## src/rtl/multicycle_ctrl.sv

```systemverilog
// rtl/multicycle_ctrl.sv - main control FSM for the multicycle RV32I core
module multicycle_ctrl #(
    parameter int OPCODE_WIDTH = 7,
    parameter int STATE_WIDTH  = 4
) (
    input  logic                    clk,
    input  logic                    rst_n,
    input  logic [OPCODE_WIDTH-1:0] op,
    input  logic                    funct3_0,
    input  logic                    zero,
    input  logic                    mem_ready,
    output logic                    mem_req,
    output logic                    pc_write,
    output logic                    adr_src,
    output logic                    mem_write,
    output logic                    ir_write,
    output logic [1:0]              result_src,
    output logic [1:0]              alu_src_a,
    output logic [1:0]              alu_src_b,
    output logic [1:0]              alu_op,
    output logic                    reg_write,
    output logic [1:0]              imm_src,
    output logic                    illegal_instr,
    output logic [STATE_WIDTH-1:0]  state_dbg
);

    localparam logic [3:0] FETCH    = 4'd0;
    localparam logic [3:0] DECODE   = 4'd1;
    localparam logic [3:0] MEMADR   = 4'd2;
    localparam logic [3:0] MEMREAD  = 4'd3;
    localparam logic [3:0] MEMWB    = 4'd4;
    localparam logic [3:0] MEMWRITE = 4'd5;
    localparam logic [3:0] EXECR    = 4'd6;
    localparam logic [3:0] EXECI    = 4'd7;
    localparam logic [3:0] ALUWB    = 4'd8;
    localparam logic [3:0] BRANCH   = 4'd9;
    localparam logic [3:0] JAL      = 4'd10;

    localparam logic [OPCODE_WIDTH-1:0] OP_LW     = 7'b0000011;
    localparam logic [OPCODE_WIDTH-1:0] OP_SW     = 7'b0100011;
    localparam logic [OPCODE_WIDTH-1:0] OP_RTYPE  = 7'b0110011;
    localparam logic [OPCODE_WIDTH-1:0] OP_ITYPE  = 7'b0010011;
    localparam logic [OPCODE_WIDTH-1:0] OP_BRANCH = 7'b1100011;
    localparam logic [OPCODE_WIDTH-1:0] OP_JAL    = 7'b1101111;

    logic [3:0] state;
    logic [3:0] state_next;

    logic       mem_req_d;
    logic       pc_write_d;
    logic       adr_src_d;
    logic       mem_write_d;
    logic       ir_write_d;
    logic [1:0] result_src_d;
    logic [1:0] alu_src_a_d;
    logic [1:0] alu_src_b_d;
    logic [1:0] alu_op_d;
    logic       reg_write_d;
    logic       illegal_d;
    logic [1:0] imm_src_d;

    always_ff @(posedge clk or negedge rst_n) begin
        if (!rst_n) begin
            state <= FETCH;
        end else begin
            state <= state_next;
        end
    end

    always_comb begin
        state_next   = FETCH;
        mem_req_d    = 1'b0;
        pc_write_d   = 1'b0;
        adr_src_d    = 1'b0;
        mem_write_d  = 1'b0;
        ir_write_d   = 1'b0;
        result_src_d = 2'b00;
        alu_src_a_d  = 2'b00;
        alu_src_b_d  = 2'b00;
        alu_op_d     = 2'b00;
        reg_write_d  = 1'b0;
        illegal_d    = 1'b0;
        case (state)
            FETCH: begin
                mem_req_d    = 1'b1;
                alu_src_b_d  = 2'b10;
                result_src_d = 2'b10;
                ir_write_d   = mem_ready;
                pc_write_d   = mem_ready;
                state_next   = mem_ready ? DECODE : FETCH;
            end
            DECODE: begin
                alu_src_a_d = 2'b01;
                alu_src_b_d = 2'b01;
                case (op)
                    OP_LW, OP_SW: state_next = MEMADR;
                    OP_RTYPE:     state_next = EXECR;
                    OP_ITYPE:     state_next = EXECI;
                    OP_BRANCH:    state_next = BRANCH;
                    OP_JAL:       state_next = JAL;
                    default: begin
                        illegal_d  = 1'b1;
                        state_next = FETCH;
                    end
                endcase
            end
            MEMADR: begin
                alu_src_a_d = 2'b10;
                alu_src_b_d = 2'b01;
                state_next  = (op == OP_LW) ? MEMREAD : MEMWRITE;
            end
            MEMREAD: begin
                mem_req_d  = 1'b1;
                adr_src_d  = 1'b1;
                state_next = mem_ready ? MEMWB : MEMREAD;
            end
            MEMWB: begin
                result_src_d = 2'b01;
                reg_write_d  = 1'b1;
            end
            MEMWRITE: begin
                // Strobe held for the whole wait; memory commits on the ready cycle.
                mem_req_d   = 1'b1;
                adr_src_d   = 1'b1;
                mem_write_d = 1'b1;
                state_next  = mem_ready ? FETCH : MEMWRITE;
            end
            EXECR: begin
                alu_src_a_d = 2'b10;
                alu_op_d    = 2'b10;
                state_next  = ALUWB;
            end
            EXECI: begin
                alu_src_a_d = 2'b10;
                alu_src_b_d = 2'b01;
                alu_op_d    = 2'b10;
                state_next  = ALUWB;
            end
            ALUWB: begin
                reg_write_d = 1'b1;
            end
            BRANCH: begin
                alu_src_a_d = 2'b10;
                alu_op_d    = 2'b01;
                pc_write_d  = zero ^ funct3_0;
            end
            JAL: begin
                alu_src_a_d = 2'b01;
                alu_src_b_d = 2'b10;
                pc_write_d  = 1'b1;
                reg_write_d = 1'b1;
            end
            default: state_next = FETCH;
        endcase
    end

    always_comb begin
        case (op)
            OP_SW:     imm_src_d = 2'b01;
            OP_BRANCH: imm_src_d = 2'b10;
            OP_JAL:    imm_src_d = 2'b11;
            default:   imm_src_d = 2'b00;
        endcase
    end

    // Gate with rst_n so nothing fires while reset is held, even though FETCH drives mem_req.
    assign mem_req       = rst_n & mem_req_d;
    assign pc_write      = rst_n & pc_write_d;
    assign adr_src       = rst_n & adr_src_d;
    assign mem_write     = rst_n & mem_write_d;
    assign ir_write      = rst_n & ir_write_d;
    assign reg_write     = rst_n & reg_write_d;
    assign illegal_instr = rst_n & illegal_d;
    assign result_src    = rst_n ? result_src_d : 2'b00;
    assign alu_src_a     = rst_n ? alu_src_a_d  : 2'b00;
    assign alu_src_b     = rst_n ? alu_src_b_d  : 2'b00;
    assign alu_op        = rst_n ? alu_op_d     : 2'b00;
    assign imm_src       = rst_n ? imm_src_d    : 2'b00;
    assign state_dbg     = STATE_WIDTH'(state);

endmodule
```

## config.mk

```make
export PLATFORM = ihp-sg13g2
export DESIGN_NAME = multicycle_ctrl
export DESIGN_NICKNAME = d
export VERILOG_FILES = /design/src/rtl/multicycle_ctrl.sv
export SDC_FILE = /design/constraint.sdc
export NUM_CORES = 1
export LEC_CHECK = 0
export ABC_CLOCK_PERIOD_IN_PS = 1180
export BUFFER_PORTS_ARGS = -buffer_cell sg13g2_buf_4
export CAP_MARGIN = 20
export CELL_PAD_IN_SITES_DETAIL_PLACEMENT = 0
export CELL_PAD_IN_SITES_GLOBAL_PLACEMENT = 1
export CORE_AREA = 18 18 81 84
export DETAILED_ROUTE_END_ITERATION = 10
export DIE_AREA = 0 0 99 102
export PLACE_DENSITY = 0.63
export RECOVER_POWER = 100
export SETUP_SLACK_MARGIN = 0.2
export SYNTH_ARGS = -nofsm -noshare
export SYNTH_HDL_FRONTEND = slang
export SYNTH_SLANG_ARGS = --single-unit
```

## constraint.sdc

```tcl
create_clock -name clk -period 1.18 [get_ports clk]
set_input_delay 0.177 -clock clk [delete_from_list [all_inputs] [get_ports clk]]
set_output_delay 0.177 -clock clk [all_outputs]
set_load 0.02 [all_outputs]
```

## ihp-sg13g2_excerpts/config.mk

```make
# From ihp-sg13g2/config.mk (excerpt)
# A value set with ?= is a default, which the design's own settings replace.
export DONT_USE_CELLS += \
sg13g2_lgcp_1 \
sg13g2_sighold \
sg13g2_slgcp_1 \
sg13g2_dfrbp_2
export MIN_ROUTING_LAYER    ?= Metal2
export MAX_ROUTING_LAYER    ?= Metal5
```

## ihp-sg13g2_excerpts/tech.lef

```lef
# From ihp-sg13g2/lef/sg13g2_tech.lef (excerpt)
LAYER Metal2
  TYPE ROUTING ;
  DIRECTION VERTICAL ;
  PITCH 0.48 ;
  WIDTH 0.20 ;
END Metal2
LAYER Metal3
  TYPE ROUTING ;
  DIRECTION HORIZONTAL ;
  PITCH 0.42 ;
  WIDTH 0.20 ;
END Metal3
LAYER Metal4
  TYPE ROUTING ;
  DIRECTION VERTICAL ;
  PITCH 0.48 ;
  WIDTH 0.20 ;
END Metal4
LAYER Metal5
  TYPE ROUTING ;
  DIRECTION HORIZONTAL ;
  PITCH 0.42 ;
  WIDTH 0.20 ;
END Metal5
# From ihp-sg13g2/lef/sg13g2_stdcell.lef (excerpt)
SITE CoreSite
  CLASS CORE ;
  SIZE 0.48 BY 3.78 ;
END CoreSite
```

## ihp-sg13g2_excerpts/setRC.tcl

```tcl
# From ihp-sg13g2/setRC.tcl (excerpt)
# Resistance in kohm and capacitance in pF, per um of wire. Final timing uses extracted values instead.
set_layer_rc -layer Metal2 -resistance 2.53519E-03 -capacitance 1.69121E-04
set_layer_rc -layer Metal3 -resistance 1.54329E-03 -capacitance 1.82832E-04
set_layer_rc -layer Metal4 -resistance 6.31424E-04 -capacitance 1.66454E-04
set_layer_rc -layer Metal5 -resistance 6.84051E-04 -capacitance 8.57431E-05
set_wire_rc -signal -resistance 2.07259E-03 -capacitance 1.73072E-04
set_wire_rc -clock -resistance 2.48603E-03 -capacitance 1.44812E-04
```

## ihp-sg13g2_excerpts/cells.lib

```liberty
/* An excerpt, not the whole library; the values are those that the flow read. Cells: for some kinds
   of gate, the type with the most instances after synthesis of run 1. Some cells of the worst setup
   path after layout of run 1 are included. Delay tables are given for some arcs of that path, cut
   to the rows and columns near its slews and loads. Further tables are examples, with their first
   few index points only. Everything else is left out. */
/* ihp-sg13g2/lib/sg13g2_stdcell_typ_1p20V_25C.lib */
library (sg13g2_stdcell_typ_1p20V_25C) {
  delay_model : table_lookup;
  capacitive_load_unit (1,pf);
  leakage_power_unit : "1pW";
  time_unit : "1ns";
  voltage_unit : "1V";
  nom_temperature : 25;
  nom_voltage : 1.2;
  operating_conditions (sg13g2_stdcell_typ_1p20V_25C) {
    process : 1;
    temperature : 25;
    voltage : 1.2;
  }
  power_lut_template (POWER_7x7ds1) {
    variable_1 : input_transition_time;
    variable_2 : total_output_net_capacitance;
  }
  lu_table_template (TIMING_DELAY_7x7ds1) {
    variable_1 : input_net_transition;
    variable_2 : total_output_net_capacitance;
  }
  power_lut_template (passive_POWER_7x1ds1) {
    variable_1 : input_transition_time;
  }
  cell (sg13g2_a22oi_1) {
    area : 10.8486;
    cell_leakage_power : 138.865;
    pin (Y) {
      direction : "output";
      function : "!((A1*A2)+(B1*B2))";
    }
    pin (A1) {
      direction : "input";
      capacitance : 0.00310361;
      rise_capacitance : 0.00308057;
      fall_capacitance : 0.00312665;
    }
    pin (A2) {
      direction : "input";
      capacitance : 0.00309569;
      rise_capacitance : 0.00314706;
      fall_capacitance : 0.00304433;
    }
    pin (B1) {
      direction : "input";
      capacitance : 0.00303787;
      rise_capacitance : 0.00317505;
      fall_capacitance : 0.0029007;
    }
    pin (B2) {
      direction : "input";
      capacitance : 0.00301539;
      rise_capacitance : 0.00307879;
      fall_capacitance : 0.002952;
    }
  }
  cell (sg13g2_and3_1) {
    area : 12.7008;
    pin (X) {
      direction : "output";
      function : "(A*B*C)";
      timing () {
        related_pin : "C";
        timing_sense : positive_unate;
        timing_type : combinational;
        cell_rise (TIMING_DELAY_7x7ds1) {
          index_1 ("0.0186, 0.0966");
          index_2 ("0.001, 0.0234");
          values ( \
            "0.102966, 0.178324", \
            "0.132, 0.208011" \
          );
        }
      }
    }
    pin (A) {
      direction : "input";
      capacitance : 0.00253572;
      rise_capacitance : 0.0025286;
      fall_capacitance : 0.00254283;
    }
    pin (B) {
      direction : "input";
      capacitance : 0.00251441;
      rise_capacitance : 0.00255653;
      fall_capacitance : 0.00247229;
    }
    pin (C) {
      direction : "input";
      capacitance : 0.00252248;
      rise_capacitance : 0.00257661;
      fall_capacitance : 0.00246835;
    }
  }
  cell (sg13g2_buf_1) {
    area : 7.2576;
    pin (X) {
      direction : "output";
      function : "A";
      timing () {
        related_pin : "A";
        timing_sense : positive_unate;
        timing_type : combinational;
        cell_rise (TIMING_DELAY_7x7ds1) {
          index_1 ("0.0186, 0.0966");
          index_2 ("0.001, 0.0234");
          values ( \
            "0.0497009, 0.115315", \
            "0.0829743, 0.149228" \
          );
        }
      }
    }
    pin (A) {
      direction : "input";
      capacitance : 0.00226339;
      rise_capacitance : 0.00229273;
      fall_capacitance : 0.00223405;
    }
  }
  cell (sg13g2_buf_4) {
    area : 14.5152;
    pin (X) {
      direction : "output";
      function : "A";
      timing () {
        related_pin : "A";
        timing_sense : positive_unate;
        timing_type : combinational;
        cell_rise (TIMING_DELAY_7x7ds1) {
          index_1 ("0.0186, 0.0966");
          index_2 ("0.001, 0.0936, 0.156");
          values ( \
            "0.0708627, 0.146472, 0.190494", \
            "0.112562, 0.189354, 0.233147" \
          );
        }
      }
    }
    pin (A) {
      direction : "input";
      capacitance : 0.00370215;
      rise_capacitance : 0.0038592;
      fall_capacitance : 0.00354511;
    }
  }
  cell (sg13g2_dfrbpq_1) {
    area : 48.9888;
    cell_leakage_power : 510.516;
    pin (Q) {
      direction : "output";
      function : "IQ";
    }
    pin (CLK) {
      direction : "input";
      capacitance : 0.00276968;
      rise_capacitance : 0.00296935;
      fall_capacitance : 0.00253673;
      internal_power () {
        rise_power (passive_POWER_7x1ds1) {
          index_1 ("0.0186, 0.0966, 0.174");
          values ( \
            "0.0110468, 0.0106605, 0.0106869" \
          );
        }
      }
    }
    pin (D) {
      direction : "input";
      capacitance : 0.00141962;
      rise_capacitance : 0.00140953;
      fall_capacitance : 0.00142972;
    }
    pin (RESET_B) {
      direction : "input";
      capacitance : 0.00508666;
      rise_capacitance : 0.00509659;
      fall_capacitance : 0.00507838;
    }
    ff (IQ,IQN) {
      clear : "RESET_B'";
      clocked_on : "CLK";
      next_state : "D";
    }
  }
  cell (sg13g2_dfrbpq_2) {
    area : 50.8032;
    pin (Q) {
      direction : "output";
      function : "IQ";
      timing () {
        related_pin : "CLK";
        timing_sense : non_unate;
        timing_type : rising_edge;
        cell_rise (TIMING_DELAY_7x7ds1) {
          index_1 ("0.0186, 0.0966");
          index_2 ("0.001, 0.0468, 0.078");
          values ( \
            "0.167479, 0.239245, 0.282804", \
            "0.205028, 0.276785, 0.320311" \
          );
        }
      }
    }
    pin (CLK) {
      direction : "input";
      capacitance : 0.00277906;
      rise_capacitance : 0.00297907;
      fall_capacitance : 0.00254571;
    }
    pin (D) {
      direction : "input";
      capacitance : 0.00142328;
      rise_capacitance : 0.00141333;
      fall_capacitance : 0.00143324;
    }
    pin (RESET_B) {
      direction : "input";
      capacitance : 0.00513072;
      rise_capacitance : 0.00514108;
      fall_capacitance : 0.00512209;
    }
    ff (IQ,IQN) {
      clear : "RESET_B'";
      clocked_on : "CLK";
      next_state : "D";
    }
  }
  cell (sg13g2_nand2b_1) {
    area : 9.072;
    cell_leakage_power : 128.618;
    pin (Y) {
      direction : "output";
      function : "!(!A_N*B)";
      internal_power () {
        related_pin : "B";
        rise_power (POWER_7x7ds1) {
          index_1 ("0.0186, 0.0966, 0.174");
          index_2 ("0.001, 0.0234");
          values ( \
            "0.00203708, 0.00218975", \
            "0.00189283, 0.00205823", \
            "0.00202284, 0.00199807" \
          );
        }
      }
    }
    pin (A_N) {
      direction : "input";
      capacitance : 0.00224218;
      rise_capacitance : 0.0022721;
      fall_capacitance : 0.00221226;
    }
    pin (B) {
      direction : "input";
      capacitance : 0.00302537;
      rise_capacitance : 0.00314371;
      fall_capacitance : 0.00290704;
    }
  }
  cell (sg13g2_nor2_1) {
    area : 7.2576;
    cell_leakage_power : 82.9235;
    pin (Y) {
      direction : "output";
      function : "!(A+B)";
    }
    pin (A) {
      direction : "input";
      capacitance : 0.00304068;
      rise_capacitance : 0.00301218;
      fall_capacitance : 0.00306918;
    }
    pin (B) {
      direction : "input";
      capacitance : 0.00291906;
      rise_capacitance : 0.00299277;
      fall_capacitance : 0.00284534;
    }
  }
  cell (sg13g2_nor2b_1) {
    area : 9.072;
    pin (Y) {
      direction : "output";
      function : "!(A+!B_N)";
      timing () {
        related_pin : "B_N";
        timing_sense : positive_unate;
        timing_type : combinational;
        cell_rise (TIMING_DELAY_7x7ds1) {
          index_1 ("0.0186, 0.0966");
          index_2 ("0.001, 0.0234, 0.039");
          values ( \
            "0.0718906, 0.203199, 0.292994", \
            "0.105429, 0.236985, 0.327056" \
          );
        }
      }
    }
    pin (A) {
      direction : "input";
      capacitance : 0.00292348;
      rise_capacitance : 0.00299738;
      fall_capacitance : 0.00284958;
    }
    pin (B_N) {
      direction : "input";
      capacitance : 0.00226593;
      rise_capacitance : 0.00229613;
      fall_capacitance : 0.00223574;
    }
  }
  cell (sg13g2_o21ai_1) {
    area : 9.072;
    cell_leakage_power : 126.64;
    pin (Y) {
      direction : "output";
      function : "!((A1+A2)*B1)";
    }
    pin (A1) {
      direction : "input";
      capacitance : 0.00337155;
      rise_capacitance : 0.00346418;
      fall_capacitance : 0.00327892;
    }
    pin (A2) {
      direction : "input";
      capacitance : 0.0033406;
      rise_capacitance : 0.00352754;
      fall_capacitance : 0.00315366;
    }
    pin (B1) {
      direction : "input";
      capacitance : 0.00320963;
      rise_capacitance : 0.00329962;
      fall_capacitance : 0.00311964;
    }
  }
}
```

After elaboration in Yosys (flattened, before gate mapping)
Index checks and enable logic that the tools add are counted.
Storage, ports and cells
  bits in registers: 4
  output and inout port bits: 21
Cells by class
  reductions and logical operators: 11
  muxes and demuxes: 24
  bitwise gates (word level): 8
  equal/unequal tests: 16
Operators by type and width (count)
  $pmux 4 s6: 1
  $pmux 4 s5: 1
  $eq 4x3->1 const B: 4
  $pmux 2 s2: 4
  $eq 7x6->1 const B: 2
  $eq 7x7->1 const B: 2
  $eq 4x4->1 const B: 3
  $mux 2: 5
  $reduce_or 2->1: 5
  $mux 3: 3
  $reduce_or 3->1: 3
  $eq 4x2->1 const B: 2
  $mux 1: 8
  $and 1x1->1: 7
  $eq 7x2->1 const B: 1
  $eq 7x5->1 const B: 1
  $pmux 2 s3: 1
  $reduce_or 6->1: 1
  $eq 4x1->1 const B: 1
  $logic_not 4->1: 1
  $reduce_or 4->1: 1
  $pmux 1 s3: 1
  $xor 1x1->1: 1

Logic depth before layout (Yosys ltp)
Gate-level depths: netlist of run 1.
  depth in word-level cells: 5
  mapped depth: 5
  depth with buffers taken out: 4

Least setup slack after synthesis of run 1
No wires, ideal clock.
  path type: flip-flop to output port
  from: register state[1] (netlist: state_dbg[1])
  to: output ir_write
  path slack: 0.118 ns
  cell stages (with the launch flop): 5
  arrival time: 0.885 ns
  required time: 1.003 ns
  cells stage by stage: dfrbpq_1 -> buf_8 -> nor4_2 -> inv_1 -> nor2_1
Between the ends
  longest elaborated chain between the ends: 3
Ends and longest elaborated chain
  start: declaration: RTL line 46  | logic [3:0] state;
  start signal: assignment: RTL line 66  | state <= state_next;
  $logic_not 4->1: RTL line 83  | case (state)
  $mux 1: RTL line 83
  $and 1x1->1: RTL line 171  | assign ir_write = rst_n & ir_write_d;
  end: declaration: RTL line 16  | output logic ir_write,
No other way between the ends.

Worst setup path in the final report of run 1
  from: register state[2] (netlist: state_dbg[2])
  to: output alu_op[1]
Between the ends
  longest elaborated chain between the ends: 4
Ends and longest elaborated chain
  $eq 4x3->1: RTL line 83
  $reduce_or 2->1 (no line)
  $pmux 2 s2 (*): RTL line 83
  $mux 2 (*): RTL line 177  | assign alu_op = rst_n ? alu_op_d : 2'b00;
  end: declaration: RTL line 20  | output logic [1:0] alu_op,
Every way passes the cells marked *; elsewhere a longest branch is shown, timed or not.

Cells and area after synthesis of run 1, for the excerpt's cell types
Instances and area
  nand2b_1: count 8, area of all instances 72.6 µm²
  nor2_1: count 7, area of all instances 50.8 µm²
  o21ai_1: count 6, area of all instances 54.4 µm²
  dfrbpq_1: count 4, area of all instances 196.0 µm²
  a22oi_1: count 4, area of all instances 43.4 µm²
  nor2b_1: count 3, area of all instances 27.2 µm²
  buf_4: count 2, area of all instances 29.0 µm²
  and3_1: count 1, area of all instances 12.7 µm²
  types not in the excerpt (22): count 49, area of all instances 606.0 µm²
  total: count 84, area of all instances 1092.1 µm²

Worst setup path after layout of run 1, arc by arc
Extracted parasitics: loads include the wires, and delays are computed at the effective capacitance, not at the whole load.
Start of the path
  path type: flip-flop to output port
  clock arrival at the launching flip-flop: 0.1371 ns
Arc by arc
  dfrbpq_2: pins CLK -> Q, edge in and out rise -> rise, wire delay to the input 0.0000 ns, input transition 0.0326 ns, fanout 6, output load 0.0343 pF, cell delay 0.2260 ns
  buf_1: pins A -> X, edge in and out rise -> rise, wire delay to the input 0.0006 ns, input transition 0.0801 ns, fanout 2, output load 0.0098 pF, cell delay 0.1018 ns
  buf_1: pins A -> X, edge in and out rise -> rise, wire delay to the input 0.0000 ns, input transition 0.0496 ns, fanout 2, output load 0.0082 pF, cell delay 0.0840 ns
  nor2b_1: pins B_N -> Y, edge in and out rise -> rise, wire delay to the input 0.0001 ns, input transition 0.0427 ns, fanout 2, output load 0.0075 pF, cell delay 0.1205 ns
  and3_1: pins C -> X, edge in and out rise -> rise, wire delay to the input 0.0000 ns, input transition 0.0835 ns, fanout 1, output load 0.0057 pF, cell delay 0.1432 ns
  buf_4: pins A -> X, edge in and out rise -> rise, wire delay to the input 0.0001 ns, input transition 0.0417 ns, fanout 1, output load 0.0239 pF, cell delay 0.1018 ns
At the end point
  arrival time: 0.9156 ns
  required time: 1.0030 ns
  path slack: 0.0874 ns

==> results of run 1 <==
kinds of logic (layout without fill, tap and decap cells):
group | count (synthesis) | in the layout | synth area share
xor+xnor | 2 | 2 | 0.0266
compound gates | 14 | 14 | 0.126
simple gates | 55 | 55 | 0.542
buf+inv | 8 | 76 | 0.110
flops | 4 | 4 | 0.179
mux | 1 | 1 | 0.0166
per-stage QoR:
| step | worst slack [ns] | hold slack (ns) | util | std cells |
|---|---|---|---|---|
| after floorplan | 0.194 | 0.274 | - | 84 |
| after global placement | 0.165 | 0.341 | 0.384 | 121 |
| after detailed placement | 0.141 | 0.339 | 0.384 | 121 |
| after CTS | 0.0810 | 0.251 | 0.466 | 143 |
| after global routing | 0.0000465 | 0.257 | 0.487 | 152 |
| final | 0.0874 | 0.257 | 0.487 | 152 |
worst max path at each step:
| stage | start | end | slack [ns] |
|---|---|---|---|
| 2_1_floorplan | state_dbg[2] | pc_write | 0.19 |
| 3_3_place_gp | op[0] | imm_src[0] | 0.17 |
| 3_5_place_dp | op[6] | imm_src[1] | 0.14 |
| 4_1_cts | state_dbg[0] | pc_write | 0.08 |
| 5_1_grt | state_dbg[0] | pc_write | 0.00005 |
| 6_report | state_dbg[2] | alu_op[1] | 0.09 |
cells in the mapped netlist, types with 2 or more instances:
| master | instances |
|---|---|
| a21oi_1 | 3 |
| a22oi_1 | 4 |
| and2_1 | 2 |
| buf_4 | 2 |
| dfrbpq_1 | 4 |
| inv_1 | 4 |
| nand2_1 | 5 |
| nand2_2 | 3 |
| nand2b_1 | 8 |
| nand2b_2 | 2 |
| nand3_1 | 4 |
| nand3b_1 | 4 |
| nor2_1 | 7 |
| nor2b_1 | 3 |
| nor2b_2 | 2 |
| nor3_1 | 2 |
| nor3_2 | 5 |
| nor4_2 | 2 |
| o21ai_1 | 6 |
| xor2_1 | 2 |
metal layers:
layer   wire length [microns]  track usage  part of all wire  up-vias
Metal3                   1290       0.0624              0.39        9
Metal2                   2000        0.129              0.60      343
Metal5                      0            0                 0        -
Metal4                     57            0             0.017        0
Metal1                      -            -                 -      435
cell type report:
class                   instances  area, sq um  area share
repair buffers                 69          902       0.461
multi-input cells              72          800       0.409
flip-flops and latches          4          203       0.104
clock buffers                   3         27.2      0.0139
inverters                       4         21.8      0.0111
worst register-to-register path: cells and delay by family (launching register included):
family | cells | stage delay (ns)
buffers and inverters | 3 | 0.26
DFF | 1 | 0.23
AOI/OAI and AO/OA | 2 | 0.17
and+or+nand+nor | 2 | 0.16
power by group:
group	internal [mW]	switching, mW
clock network	0.0496	0.0344
logic	0.123	0.0973
registers	0.192	0.00424
total	0.365	0.136
what timing repair did:
item | 4_1_cts | 5_1_grt
pin swaps | 12 | 11
gates resized for setup | 24 | 13
setup buffers | 19 | 9
endpoints found under the setup margin | 16 | 17
==> results.cfg, run 1 <==
[status]
status = finished, final reports clean

[sta]
fmax_ghz = 0.915
rsz0062_at_grt = true
fin_skew_ns = 0.00393
maxSlewViolCount = 0
timing.final.crit_share = 0.926
fanout_violations = 0
worst-slew-pin-transition_ns = 0.191
hold_viol = 0
setup_violations = 0
min_period_ns = 1.09
fin_setup_tns_ns = 0
relSlewSlack = 0.924

[pwr]
total_power_mw = 0.501
vdd_drop_max_mv = 3.56
power_density_nw_per_um2 = 256
p_leak_nw = 144

[worst_setup_path]
timing.rr.start = state_dbg[2]
critPathLaunchType = flip-flop
path_cells = buf_1 > buf_1 > nor2b_1 > and3_1 > buf_4
worstPathArrival_ns = 0.92
crit_cells = 5
r2r_cells = 7
crit_path_top_delay_cell = dfrbpq_2
reg2reg_to = state_dbg[0]
cpPeakStageDelay_ns = 0.23
r2r_slack_ns = 0.22
crit_type = flip-flop to output port
crit_buf_inv = 3
crit_top_cell = buf_1
crit_fanout = 6
cp_data_required_time_ns = 1.00
critPathTopFamily = buffers and inverters
end_kind = output port

[cts]
htreeDepth = 1
cts_root_buf = buf_2
clock_path_buffers = 2
ctsHoldBuffers = 0
cts_tree = built
insertion_delay_ns = 0.14
cts_inserted_buffers = 3
cts_sinks = 4
clk_pin_slew_ns = 0.03

[worst_hold_path]
hp-class = primary input to flip-flop
min_to = state_dbg[2]
hp-start = op[5]
whs_path_depth = 3

[cells_and_area]
largest_reg_flops = 4
fill_cells = 262
n_antenna_cell = 0
post_route_cells_drive_above_1_share = 0.434
areaGrowthSynthToFinish_pct = 78.9
layout_common_cells = buf_1, buf_4, buf_8
layout.nets = 166
mostFrequentLayoutCell = buf_1
final_area_sq_um = 1950

[route]
vias = 787
drc = 0
drt-pass1-iter-count = 4
drt-initial-drc-count = 67
routed_wl_microns = 3350
post_drt_wl_per_cell_microns = 22.0
viasPerCell = 5.18
drtAntennaViolNets = 0

[synthesis]
syn_area_sq_um = 1090
synthTopCellsByArea = dfrbpq_1, nor3_2, nand2b_1
syn_area_per_cell_sq_um = 13.0
yosys.area.top_type_share = 0.179
ys.flop_type = dfrbpq_1
ys_ff_latch = 4
yosys.area.top_type = dfrbpq_1
ys_warn_count = 1
synth_cell_types = 30
synthCells = 84
synth_seq_area_share = 0.179
synth_nets = 96

[global_routing]
grt_pass1_wl_microns = 5020
overflow = 0
antenna_found_initial = 0
grt_pass1_vias = 748
grt_max_degree = 8
grt.total_usage = 0.0462

[floorplan]
die_x_microns = 99
nWellTaps = 0
start_util = 0.272
io_pins = 33
rows = 17
die_y_microns = 102
dieArea_sq_um = 10100
core_sq_um = 4010

[placed_design]
dpl.hpwl_microns = 2480
routabilityCongestion = 0.504
dpl-instance-area_sq_um = 1540
io_buffer_count = 32

[job]
max_cap_violations = 0
Note: power is estimated with default switching activity, not from simulation.
==> run 2: changes to the inputs <==
ABC_AREA = 1   (was default)
ABC_CLOCK_PERIOD_IN_PS = 930   (was 1180)
PLACE_DENSITY = 0.75   (was 0.63)
clock period = 0.93 ns   (was 1.18 ns; I/O delays follow)
==> run 2 against run 1 <==
Net effect: the run now ends with negative setup slack unresolved; first-iteration DRC count up 36%; cell area up 8.1%; combinational power up 29%; area after synthesis down 13%; register-to-register slack worse by 0.27 ns; core utilization up 3.9 points; total power up 28%; via count up 12%; clock power up 28%; worst setup slack worse by 0.22 ns; highest routed layer unchanged.
==> results.cfg, run 2 <==
[synthesis]
synth_nets = 110
yosys-top-cells-count = nand2_1, nor2_1, inv_1, nand3_1, nor2_2
synth_seq_area_share = 0.206
synthXorXnorAreaFrac = 0.0152
ys_warn_count = 1
synth_cell_types = 18
synthTopCellsByArea = nand2_1, dfrbpq_1, nor2_1
ys.flop_type = dfrbpq_1
synth.area.mux_share = 0
syn_area_per_cell_sq_um = 9.72
synth_comb_area_leader = simple AND/OR/NAND/NOR gates
post-synth-top-count-cell = nand2_1
synth_compound_area_frac = 0.0629
ys_ff_latch = 4
yosys.area.top_type = nand2_1
yosys.area.top_type_share = 0.213
synth-simple-area-share = 0.611
syn_area_sq_um = 953
synthCells = 98

[floorplan]
rows = 17
core_sq_um = 4010
die_y_microns = 102
nWellTaps = 0
die_x_microns = 99
io_pins = 33
start_util = 0.238
dieArea_sq_um = 10100

[worst_setup_path]
r2r_slack_ns = -0.05
critPathLaunchType = flip-flop
cpPeakStageDelay_ns = 0.21
timing.rr.start = state_dbg[0]
crit_fanout = 4
crit_end = mem_req
end_kind = output port
reg2reg_to = state_dbg[2]
r2r_cells = 11
worstPathArrival_ns = 0.92
crit_path_top_delay_cell = dfrbpq_2
cp_data_required_time_ns = 0.79
crit_type = flip-flop to output port
crit_path_start = state_dbg[2]
path_cells = nor2_2 > inv_2 > nor2_2 > buf_1 > inv_2 > nand2b_1 > buf_8

[pwr]
p_leak_nw = 139
total_power_mw = 0.640
power_density_nw_per_um2 = 303
vdd_drop_max_mv = 1.82

[route]
post_drt_wl_per_cell_microns = 20.0
viasPerCell = 5.02
routed_wl_microns = 3530
drtAntennaViolNets = 0
vias = 883
drt-pass1-iter-count = 4
drt-initial-drc-count = 91
drc = 0

[global_routing]
grt_max_degree = 9
grt.total_usage = 0.0477
grt_pass1_vias = 861
antenna_found_initial = 0
grt_pass1_wl_microns = 5300
overflow = 0

[sta]
setup_violations = 15
relSlewSlack = 0.905
hold_viol = 0
fin_setup_tns_ns = -1.06
min_period_ns = 1.06
timing.final.crit_share = 1.14
fanout_violations = 0
worst_slack_ns = -0.130
fin_skew_ns = 0.00225
fmax_ghz = 0.943
rsz0062_at_grt = true
maxSlewViolCount = 0
worst-slew-pin-transition_ns = 0.238
timing.hold.ws_ns = 0.234

[cells_and_area]
post_route_cells_drive_above_1_share = 0.568
mostFrequentLayoutCell = buf_1
areaGrowthSynthToFinish_pct = 122
fin_util = 0.527
layout_common_cells = buf_1, buf_4, nand2_2
layout.nets = 190
n_antenna_cell = 0
largest_reg_flops = 4
final_area_sq_um = 2110

[placed_design]
routabilityCongestion = 0.536
dpl.hpwl_microns = 2380
dpl-instance-area_sq_um = 1530
io_buffer_count = 32

[cts]
ctsHoldBuffers = 0
clk_pin_slew_ns = 0.03
cts_tree = built
htreeDepth = 1
cts_root_buf = buf_2
clock_path_buffers = 2
cts_inserted_buffers = 3
cts_sinks = 4
insertion_delay_ns = 0.14

[worst_hold_path]
hp-class = primary input to flip-flop

[status]
status = finished with violations
violations = negative setup slack

[job]
max_cap_violations = 0
run 2: cell count changes after synthesis, sizes merged, moves of 5 or more:
cell | before | now
inv | 4 | 16
nand2 | 8 | 31
nand3 | 4 | 9
nor2 | 8 | 20
nand2b | 10 | 4
run 2: worst max-delay path: cells and delay by family, from the launching register on:
| kind | cells | cell delay (ns) |
|---|---|---|
| buf+inv | 4 | 0.31 |
| flops | 1 | 0.21 |
| simple gates | 3 | 0.27 |
run 2: per-layer routing:
metal / track usage / vias up / wire, microns
Metal5: 0 / - / 0
Metal4: 0.00282 / 0 / 113
Metal3: 0.0706 / 25 / 1350
Metal2: 0.123 / 395 / 2060
Metal1: - / 463 / -
run 2: power by group:
group,internal (mW),total (mW),switching (mW)
registers,0.242,0.247,0.00462
clock network,0.0629,0.108,0.0445
logic,0.157,0.286,0.129
run 2: kinds of logic after synthesis:
| logic type | after synthesis |
|---|---|
| xor+xnor | 1 |
| buf+inv | 16 |
| flops | 4 |
| simple gates | 71 |
| compound gates | 6 |
run 2: worst min path at each step:
stage                            start      endpoint  cells after the start  slack, ns
after floorplan                  rst_n  state_dbg[0]                      0       0.24
after global placement    state_dbg[3]  state_dbg[3]                      1       0.41
after detailed placement     mem_ready  state_dbg[0]                      4       0.40
after CTS                        op[4]  state_dbg[1]                      4       0.24
after global routing             op[4]  state_dbg[1]                      4       0.24
final                            op[4]  state_dbg[1]                      4       0.23
run 2: cell type report:
class                   instances  area [sq um]
clock buffers                   3          27.2
fillers                       247          1900
inverters                      16           123
multi-input cells              78           771
flip-flops and latches          4           203
repair buffers                 75           987
run 2: per-stage QoR:
stage | cells | worst slack, ns
floorplan | 98 | 0.0464
global placement | 140 | 0.0331
detailed placement | 140 | 0.0294
CTS | 167 | -0.0875
global route | 176 | -0.218
finish | 176 | -0.130
run 2: what timing repair did:
action                     4_1_cts  5_1_grt
setup buffers                   24        9
setup endpoints to repair       20       22
pin swaps                        9       18
resized for setup               22       35
==> run 3: changes to the inputs <==
ABC_AREA = default   (was 1)
BUFFER_PORTS_ARGS = default   (was -buffer_cell sg13g2_buf_4)
DONT_BUFFER_PORTS = 1   (was default)
PLACE_DENSITY = 0.62   (was 0.75)
==> run 3 against run 2 <==
Net effect: the run still ends with negative setup slack unresolved; first-iteration DRC count decreased by 70%; wire length shrank 13%; critical path depth down 2; via count down 20%; critical path type unchanged; largest power group is now registers.
==> results.cfg, run 3 (synthesis gave the netlist of run 1 again) <==
[status]
status = finished with violations
violations = negative setup slack

[placed_design]
dpl.cell_count = 95
io_buffer_count = 0
dpl.hpwl_microns = 2290
routabilityCongestion = 0.530

[sta]
worst-slew-pin-transition_ns = 0.183
fanout_violations = 0
min_period_ns = 1.04
fin_setup_tns_ns = -0.564
timing.hold.ws_ns = 0.0955
hold_viol = 0
relSlewSlack = 0.927
fin_skew_ns = 0.00360
fmax_ghz = 0.960
maxSlewViolCount = 0
timing.final.crit_share = 1.12
worst_slack_ns = -0.112
setup_violations = 14
rsz0062_at_grt = true

[cts]
insertion_delay_ns = 0.14
cts_sinks = 4
ctsHoldBuffers = 0
htreeDepth = 1
cts_root_buf = buf_2
cts_inserted_buffers = 3
clock_path_buffers = 2
cts_tree = built
clk_pin_slew_ns = 0.03

[cells_and_area]
post_route_cells_drive_above_1_share = 0.440
n_antenna_cell = 0
layout.nets = 139
layout_common_cells = buf_1, buf_2, nand2b_1
fin_util = 0.373
mostFrequentLayoutCell = buf_1
largest_reg_flops = 4
areaGrowthSynthToFinish_pct = 37.0
stdcell_count = 125

[route]
post_drt_wl_per_cell_microns = 24.6
drt-pass1-iter-count = 4
wl_metal2_microns = 1820
routed-wl-metal3_microns = 1220
drc = 0
drt-initial-drc-count = 27
viasPerCell = 5.64
wl_metal4_microns = 23
drtAntennaViolNets = 0
vias = 705
routed_wl_microns = 3070

[global_routing]
grt.total_usage = 0.0418
grt_max_degree = 14
grt_pass1_vias = 697
antenna_found_initial = 0
grt_pass1_wl_microns = 4510
overflow = 0

[floorplan]
io_pins = 33
core_sq_um = 4010
start_util = 0.272
dieArea_sq_um = 10100
rows = 17
die_x_microns = 99
die_y_microns = 102
nWellTaps = 0

[worst_setup_path]
crit_path_start = state_dbg[1]
reg2reg_to = state_dbg[2]
r2r_cells = 7
timing.rr.start = state_dbg[1]
r2r_slack_ns = -0.01
cp_data_required_time_ns = 0.79
crit_type = flip-flop to output port
crit_fanout = 6
worstPathArrival_ns = 0.90
critPathLaunchType = flip-flop
end_kind = output port

[pwr]
total_power_mw = 0.532
power_density_nw_per_um2 = 355
vdd_drop_max_mv = 1.67
p_leak_nw = 165

[job]
max_cap_violations = 0

[worst_hold_path]
hp-class = primary input to asynchronous set/reset pin
[run 3: cell types whose count changed in the layout (fill, tap and decap cells not counted), moves of 5 or more]
| cell | previous run | this run |
|---|---|---|
| nand2_1 | 12 | 2 |
| nor2_2 | 13 | 5 |
| nand2_2 | 19 | 6 |
| buf_8 | 15 | 4 |
| buf_1 | 31 | 26 |
| nand3_1 | 9 | 4 |
| buf_4 | 20 | 2 |
| inv_2 | 8 | 1 |
[run 3: area by class of cell]
cell class,instances,area (sq um)
Timing Repair Buffer,42,403
Clock buffer,3,27.2
Inverter,4,23.6
Sequential cell,4,203
Multi-Input combinational cell,72,840
Fill cell,276,2510
[run 3: per-stage QoR]
stage	area, sq um	setup slack, ns
2_1_floorplan	1130	-0.0172
3_3_place_gp	1150	0.0691
3_5_place_dp	1150	0.0185
4_1_cts	1340	-0.0530
5_1_grt	1500	-0.150
6_report	1500	-0.112
[run 3: layer usage]
layer | vias to the layer above | part of all wire | global-route usage
Metal4 | 0 | 0.0075 | 0
Metal1 | 375 | - | -
Metal5 | - | 0 | 0
Metal2 | 322 | 0.59 | 0.111
Metal3 | 8 | 0.40 | 0.0609
[run 3: worst max-delay path by stage]
stage                   end  depth (start not counted)  slack [ns]
2_1_floorplan      pc_write                          4       -0.02
3_3_place_gp   state_dbg[0]                          6        0.07
3_5_place_dp      reg_write                          4        0.02
4_1_cts            pc_write                          4       -0.05
5_1_grt            pc_write                          5       -0.15
6_report           pc_write                          5       -0.11
[run 3: critical path, stage by stage (launching register included)]
cell	delay (ns)
dfrbpq_2	0.22
buf_1	0.10
nor4_2	0.11
buf_2	0.13
a22oi_1	0.11
nand2_2	0.10
[run 3: timing repair]
action | in CTS | in global routing
endpoints found under the hold margin | 0 | 0
resized for setup | 12 | 12
endpoints found under the setup margin | 21 | 21
setup buffers | 16 | 11
pin swaps | 10 | 15
[run 3: report_power, final]
group	switching (mW)	internal, mW
logic	0.0969	0.0788
clock network	0.0441	0.0629
registers	0.00555	0.244
